==> src/rtl/ucie_ctl_sb_tx_arbiter.sv <==
// Sideband TX arbiter: shares one serializer channel between link-management messages
// and RDI config words, with a credit-managed config FIFO and a message starvation guard.
module ucie_ctl_sb_tx_arbiter #(
    parameter int NC            = 32,
    parameter int CFG_DEPTH     = 4,
    parameter int MAX_MSG_BURST = 3
) (
    input  logic          i_clk,
    input  logic          i_rst,
    input  logic          i_msg_valid,
    input  logic [3:0]    i_msg,
    output logic          o_msg_ready,
    input  logic          i_rdi_lp_cfg_valid,
    input  logic [NC-1:0] i_rdi_lp_cfg,
    output logic          o_rdi_pl_cfg_crd,
    output logic          o_sb_data_valid,
    output logic [NC-1:0] o_sb_data,
    output logic          o_sb_is_msg,
    input  logic          i_sb_ready,
    output logic          o_cfg_overflow
);

    localparam int AW = $clog2(CFG_DEPTH);
    localparam int BW = $clog2(MAX_MSG_BURST + 1);
    localparam int CW = $clog2(CFG_DEPTH) + 2;
    localparam logic [BW-1:0] BURST_MAX = BW'(MAX_MSG_BURST);
    localparam logic [CW-1:0] CRD_INIT  = CW'(CFG_DEPTH);

    logic [NC-1:0] fifo_mem [CFG_DEPTH];
    logic [AW:0]   wr_ptr;
    logic [AW:0]   rd_ptr;
    logic          msg_full;
    logic [3:0]    msg_code;
    logic [BW-1:0] burst_cnt;
    logic [CW-1:0] crd_pend;

    logic fifo_empty;
    logic fifo_full;
    logic load_ok;
    logic msg_load;
    logic cfg_load;
    logic cfg_push;
    logic cfg_drop;
    logic msg_accept;
    logic msg_full_next;
    logic crd_pulse;

    // Load decision: messages win unless they have hogged the channel while config waits.
    always_comb begin
        fifo_empty    = (wr_ptr == rd_ptr);
        fifo_full     = (wr_ptr[AW] != rd_ptr[AW]) && (wr_ptr[AW-1:0] == rd_ptr[AW-1:0]);
        load_ok       = !o_sb_data_valid || i_sb_ready;
        msg_load      = load_ok && msg_full && ((burst_cnt < BURST_MAX) || fifo_empty);
        cfg_load      = load_ok && !msg_load && !fifo_empty;
        cfg_push      = i_rdi_lp_cfg_valid && (!fifo_full || cfg_load);
        cfg_drop      = i_rdi_lp_cfg_valid && fifo_full && !cfg_load;
        msg_accept    = i_msg_valid && o_msg_ready && (i_msg != 4'd0) && (i_msg <= 4'd8);
        msg_full_next = msg_accept || (msg_full && !msg_load);
        crd_pulse     = (crd_pend != '0) || cfg_load;
    end

    // Storage is flushed by the pointers, so the array itself needs no reset.
    always_ff @(posedge i_clk) begin
        if (!i_rst && cfg_push) begin
            fifo_mem[wr_ptr[AW-1:0]] <= i_rdi_lp_cfg;
        end
    end

    always_ff @(posedge i_clk) begin
        if (i_rst) begin
            wr_ptr           <= '0;
            rd_ptr           <= '0;
            msg_full         <= 1'b0;
            msg_code         <= 4'd0;
            burst_cnt        <= '0;
            crd_pend         <= CRD_INIT;
            o_msg_ready      <= 1'b0;
            o_rdi_pl_cfg_crd <= 1'b0;
            o_sb_data_valid  <= 1'b0;
            o_sb_data        <= '0;
            o_sb_is_msg      <= 1'b0;
            o_cfg_overflow   <= 1'b0;
        end else begin
            if (cfg_push) begin
                wr_ptr <= wr_ptr + 1'b1;
            end
            if (cfg_load) begin
                rd_ptr <= rd_ptr + 1'b1;
            end
            if (cfg_drop) begin
                o_cfg_overflow <= 1'b1;
            end

            msg_full    <= msg_full_next;
            o_msg_ready <= !msg_full_next;
            if (msg_accept) begin
                msg_code <= i_msg;
            end

            if (msg_load) begin
                o_sb_data_valid <= 1'b1;
                o_sb_data       <= {{(NC-4){1'b0}}, msg_code};
                o_sb_is_msg     <= 1'b1;
            end else if (cfg_load) begin
                o_sb_data_valid <= 1'b1;
                o_sb_data       <= fifo_mem[rd_ptr[AW-1:0]];
                o_sb_is_msg     <= 1'b0;
            end else if (i_sb_ready) begin
                o_sb_data_valid <= 1'b0;
            end

            if (fifo_empty || cfg_load) begin
                burst_cnt <= '0;
            end else if (msg_load && (burst_cnt < BURST_MAX)) begin
                burst_cnt <= burst_cnt + 1'b1;
            end

            // Init credits and pop credits share one counter so none is lost when they overlap.
            o_rdi_pl_cfg_crd <= crd_pulse;
            crd_pend         <= crd_pend + CW'(cfg_load) - CW'(crd_pulse);
        end
    end

endmodule

==> config.mk <==
export PLATFORM = asap7
export DESIGN_NAME = ucie_ctl_sb_tx_arbiter
export DESIGN_NICKNAME = d
export VERILOG_FILES = /design/src/rtl/ucie_ctl_sb_tx_arbiter.sv
export SDC_FILE = /design/constraint.sdc
export NUM_CORES = 1
export LEC_CHECK = 0
export BUFFER_PORTS_ARGS = -buffer_cell BUFx2_ASAP7_75t_R
export CORE_AREA = 1 1 17.8 21.3
export CORNER = TC
export CTS_CLUSTER_DIAMETER = 30
export DETAILED_ROUTE_END_ITERATION = 8
export DIE_AREA = 0 0 18.8 22.3
export GPL_ROUTABILITY_DRIVEN = 0
export PLACE_DENSITY = 0.59
export SLEW_MARGIN = 20
export SYNTH_ARGS = -nofsm -noshare
export SYNTH_HDL_FRONTEND = slang
export SYNTH_SLANG_ARGS = --single-unit
==> constraint.sdc <==
# times in ps, capacitances in fF
create_clock -name i_clk -period 330 [get_ports i_clk]
set_input_delay 49.5 -clock i_clk [delete_from_list [all_inputs] [get_ports i_clk]]
set_output_delay 49.5 -clock i_clk [all_outputs]
set_load 5 [all_outputs]
Word-level counts from Yosys, hierarchy flattened
Memories as Yosys holds them, arrays and structs flattened. A register that Yosys moved wholly into a read port is not among the register bits.
Cells that the tools add are included.
{ "totals": {"register_bits": 54, "ram_bits": 128, "input_bits": 41, "out_inout_bits": 37, "n_memories": 1} }
{ "memory_table": {"columns": ["memory", "words", "width", "rd", "rd_clocked_by_memory_dff", "write_ports", "line", "source"], "rows": [
  ["fifo_mem", 4, 32, 1, 1, 1, "29", "logic [NC-1:0] fifo_mem [CFG_DEPTH];"]
]} }
{ "op_classes": {"addsub": 5, "n_lt_le_gt_ge": 2, "n_eq_ne": 3, "muxes": 11, "reduce_logical": 33} }
{ "ops": {"columns": ["op", "count"], "rows": [
  ["$logic_and A1 B1 Y1", 14],
  ["$mux W4", 2],
  ["$reduce_bool A4 Y1", 2],
  ["$logic_not A1 Y1", 7],
  ["$mux W1", 7],
  ["$add A3 B1 Y3 const B", 2],
  ["$logic_or A1 B1 Y1", 6],
  ["$add A4 B1 Y4", 1],
  ["$le A4 B4 Y1 const B", 1],
  ["$mux W2", 2],
  ["$reduce_or A2 Y1", 2],
  ["$sub A4 B1 Y4", 1],
  ["$eq A3 B3 Y1", 1],
  ["$reduce_bool A3 Y1", 1],
  ["$add A2 B1 Y2 const B", 1],
  ["$eq A2 B2 Y1", 1],
  ["$lt A2 B2 Y1 const B", 1],
  ["$reduce_bool A2 Y1", 1],
  ["$ne A1 B1 Y1", 1]
]} }

Longest topological paths before layout
{ "logic_depth": {"word_depth": 12, "depth_mapped": 7} }

Least setup slack after synthesis
OpenSTA, ideal clock, no wires.
{ "synth_timing": {"path_type": "reg-to-reg", "start": "register wr_ptr[0]", "end": "memory fifo_mem[3][10]", "arrival_ps": 282.7, "t_required_ps": 313.0, "path_slack_ps": 30.4, "path_stages_with_launch": 7, "n_path_buf": 1, "period_less_slack_ps": 299.6, "cell_sequence": "DFFHQNx1 XNOR2x1 AND3x4 AOI211x1 NAND2x2 BUFx6f AO21x2"} }
{ "synth_via": {"elab_chain_len": 11, "word_cells_on_any_way": 15} }
{ "synth_rtl": {"columns": ["element", "line", "source"], "rows": [
  ["start, declared", "30", "logic [AW:0] wr_ptr;"],
  ["start signal, assigned", "85", "wr_ptr <= wr_ptr + 1'b1;"],
  ["$eq A3 B3 Y1", "50", "fifo_empty = (wr_ptr == rd_ptr);"],
  ["$logic_or A1 B1 Y1", "53", "msg_load = load_ok && msg_full && ((burst_cnt < BURST_MAX) || fifo_empty);"],
  ["$logic_and A1 B1 Y1", "53", null],
  ["$logic_not A1 Y1", "54", "cfg_load = load_ok && !msg_load && !fifo_empty;"],
  ["$logic_and A1 B1 Y1 (2 in series)", "54", null],
  ["$logic_or A1 B1 Y1", "55", "cfg_push = i_rdi_lp_cfg_valid && (!fifo_full || cfg_load);"],
  ["$logic_and A1 B1 Y1", "55", null],
  ["$logic_and A1 B1 Y1", "64", "if (!i_rst && cfg_push) begin"],
  ["$mux W1", "64", null],
  ["$mux W1 (implied by the code)", "65", "fifo_mem[wr_ptr[AW-1:0]] <= i_rdi_lp_cfg;"],
  ["end, declared", "29", null]
]} }
Several ways; a longest one is shown, not always the timed one.

Final worst setup path
{ "layout_timing": {"start": "register wr_ptr[0]", "end": "register o_sb_data[17]"} }
{ "layout_via": {"elab_chain_len": 6, "word_cells_on_any_way": 8} }
{ "layout_rtl": {"columns": ["element", "line", "source"], "rows": [
  ["$eq A3 B3 Y1 (*)", "50", null],
  ["$logic_or A1 B1 Y1", "53", null],
  ["$logic_and A1 B1 Y1", "53", null],
  ["$logic_not A1 Y1", "54", null],
  ["$logic_and A1 B1 Y1 (2 in series)", "54", null],
  ["end signal, assigned", "102", "o_sb_data <= {{(NC-4){1'b0}}, msg_code};"],
  ["end signal, assigned", "106", "o_sb_data <= fifo_mem[rd_ptr[AW-1:0]];"],
  ["end, declared", "17", "output logic [NC-1:0] o_sb_data,"]
]} }
Mark *: on every way between the ends. The rest lies on a longest branch, timed or not.
A chain may end at the register's enable or synchronous reset.

==> flow_summary.ini <==
[status]
status = finished clean

[finish]
area_delta_synth_final_pct = 15.0
finalNetCount = 1050
finalNonFillerCells = 1170
drive_above_1_share_pct = 40.0
diodes = 0
fill_cells = 1677

[global_routing]
grt_overflow = 0
grt_pass1_wl_mm = 3.54
grt_usage_pct = 6.67
grt_pass1_vias = 6989
grt_max_degree = 83

[synthesis]
syn_inst = 897
synth_warnings = 1
netlist_area_um2 = 117
synthDistinctLibCells = 32
synth.ff_latch_count = 184
ys_seq_area_share_pct = 46.0
synth_nets = 938
syn_avg_cell_area_um2 = 0.130

[drt]
wire_per_inst_um = 1.91
drtIter0Drc = 166
drc = 0
vias = 7706
vias_per_cell = 6.59
wirelength_mm = 2.24
firstDrtPassIters = 4
antenna_left = 0

[setup_path]
critPathSlowestCell = DFFHQNx1
cp.required_ps = 410
cp_common_cell = BUFx3
cp-end-kind = flip-flop
crit_path_cell_trace = XNOR2x1 -> AND3x2 -> BUFx3 -> OA21x2 -> NOR2x1 -> BUFx3 -> OA211x2
crit_arrival_ps = 396
crit_type = flip-flop to flip-flop
critPathLaunchType = flip-flop
worstPathMaxFanout = 15
r2r_slack_ps = 13
slowest_delay_ps = 74

[die]
core_um2 = 334
ioPinCount = 78
initial_utilization_pct = 34.8
die_w_um = 18.8
die-area_um2 = 419
rows = 74
die_h_um = 22.3

[timing]
tightest_slew_ps = 141
finalCriticalPeriod_ps = 317
fin_setup_tns_ps = 0
fin_crit_sh_pct = 95.9
slew_viol_final = 0
rsz0062_at_grt = no
slew_headroom_pct = 56.1
final_hold_viol_count = 0
report.final.setup_viol = 0
timing.fmax_mhz = 3160
clock_skew_ps = 6.41

[place]
portBuffers = 77
placedCellCount = 1085
hpwl_mm = 1.47

[power]
finalPower_mw = 2.77
power_density_nw_per_um2 = 20700
vdd_drop_max_mv = 5.23
p_leak_nw = 113

[cts]
cts_tree = built
clkSinkCount = 184
cts_buffers = 17
cts_setup_buffers = 0
clock_latency_ps = 88
clkTransAtPathRegs_ps = 18
clockRootBuffer = BUFx4
clockBufferDepth = 2
htree_levels = 4

[job]
drv_cap = 0

[worst_hold_path]
min_path_type = input port to flip-flop
## worst paths after layout
| check | from | end | depth (start not counted) |
|---|---|---|---|
| max | wr_ptr[0] | o_sb_data[17] | 7 |
| max reg2reg | wr_ptr[0] | o_sb_data[17] | 7 |
| min reg2reg | burst_cnt[1] | burst_cnt[1] | 1 |
| min | i_rdi_lp_cfg[17] | fifo_mem[0][17] | 3 |
## cell type report
cell class | instances | area (um2) | share of cell area [%]
clock buffers | 19 | 3.60 | 2.69
multi-input cells | 534 | 52.9 | 39.4
flip-flops and latches | 184 | 53.7 | 40.1
inverters | 113 | 4.94 | 3.69
repair buffers | 159 | 12.4 | 9.27
clock inverters | 13 | 2.19 | 1.63
well taps | 148 | 4.32 | 3.22
## cell families after synthesis
kind of cell	count (synthesis)	synth area share [%]
AND/OR/NAND/NOR	272	20.8
flip-flops	184	46.0
XOR/XNOR	8	1.14
AO/OA/AOI/OAI	254	23.4
buffers and inverters	179	8.62
## power breakdown
| group | switching (mW) | internal (mW) |
|---|---|---|
| Sequential | 0.127 | 1.03 |
| Clock | 0.272 | 0.248 |
| Combinational | 0.529 | 0.565 |
| Total | 0.928 | 1.85 |
## worst max-delay path: cells and delay by family (launching register included)
kind,cells,cell delay [ps]
compound gates,2,85
flops,1,74
buf+inv,2,57
simple gates,2,56
xor+xnor,1,32
## state kept, by name (all words and copies together), names as in the netlist, 2 cells and up, named ones only
name,flops
wr_ptr,3
rd_ptr,3
crd_pend,4
o_sb_data,32
burst_cnt,2
msg_code,4
fifo_mem,128
## per-layer routing
metal / track usage [%] / wire length (um)
M3: 13.4 / 1100
M6: 0 / 0
M7: 0 / 0
M5: 2.32 / 71
M2: 14.8 / 944
M4: 2.01 / 126
## synthesized netlist by cell type
cell | instances | area, um2
OR3x1 | 36 | 3.15
XNOR2x2 | 4 | 0.642
AO32x1 | 4 | 0.467
NAND2x2 | 1 | 0.146
DFFHQNx1 | 184 | 53.7
OR4x1 | 4 | 0.408
NAND2x1 | 138 | 12.1
AND4x1 | 2 | 0.204
AND3x1 | 35 | 3.06
XOR2x1 | 1 | 0.175
BUFx3 | 5 | 0.437
AO21x1 | 37 | 3.24
OA21x2 | 73 | 7.45
AO221x1 | 1 | 0.146
OAI22x1 | 1 | 0.146
XNOR2x1 | 2 | 0.350
NAND3x1 | 1 | 0.160
AND3x4 | 1 | 0.204
NOR2x1 | 45 | 3.94
AND3x2 | 1 | 0.102
INVx1 | 113 | 4.94
OR2x2 | 2 | 0.175
AO21x2 | 30 | 3.06
NOR3x1 | 1 | 0.160
XOR2x2 | 1 | 0.160
OA211x2 | 97 | 11.3
AOI21x1 | 7 | 0.816
OAI21x1 | 1 | 0.117
BUFx2 | 58 | 4.23
AOI211x1 | 3 | 0.525
BUFx6f | 3 | 0.437
AND2x2 | 5 | 0.437
## repair_timing
action,in CTS,in global routing
hold buffers,38,15
setup endpoints to repair,0,0
hold endpoints to repair,128,23
resized for setup,0,0
## cells in the final DEF, fill, tap and decap left out, types with 23 or more instances in the layout
cell | synthesis | routed
DFFHQNx1 | 184 | 183
NAND2x1 | 138 | 138
BUFx2 | 58 | 130
INVx1 | 113 | 113
OA211x2 | 97 | 97
OA21x2 | 73 | 73
NOR2x1 | 45 | 45
OR3x1 | 36 | 36
AO21x1 | 37 | 35
AND3x1 | 35 | 35
AO21x2 | 30 | 32
BUFx3 | 5 | 23
## per-stage QoR
step	util [%]	setup WS, ps	area (um2)	hold slack [ps]
finish	40.1	13.5	134	4.96
global route	40.1	0.346	134	0.0299
CTS	39.7	15.2	133	0.201
detailed placement	37.2	20.4	124	60.9
global placement	37.2	21.6	124	60.1
floorplan	-	30.4	117	57.7
Note: power is estimated with default switching activity, not from simulation.
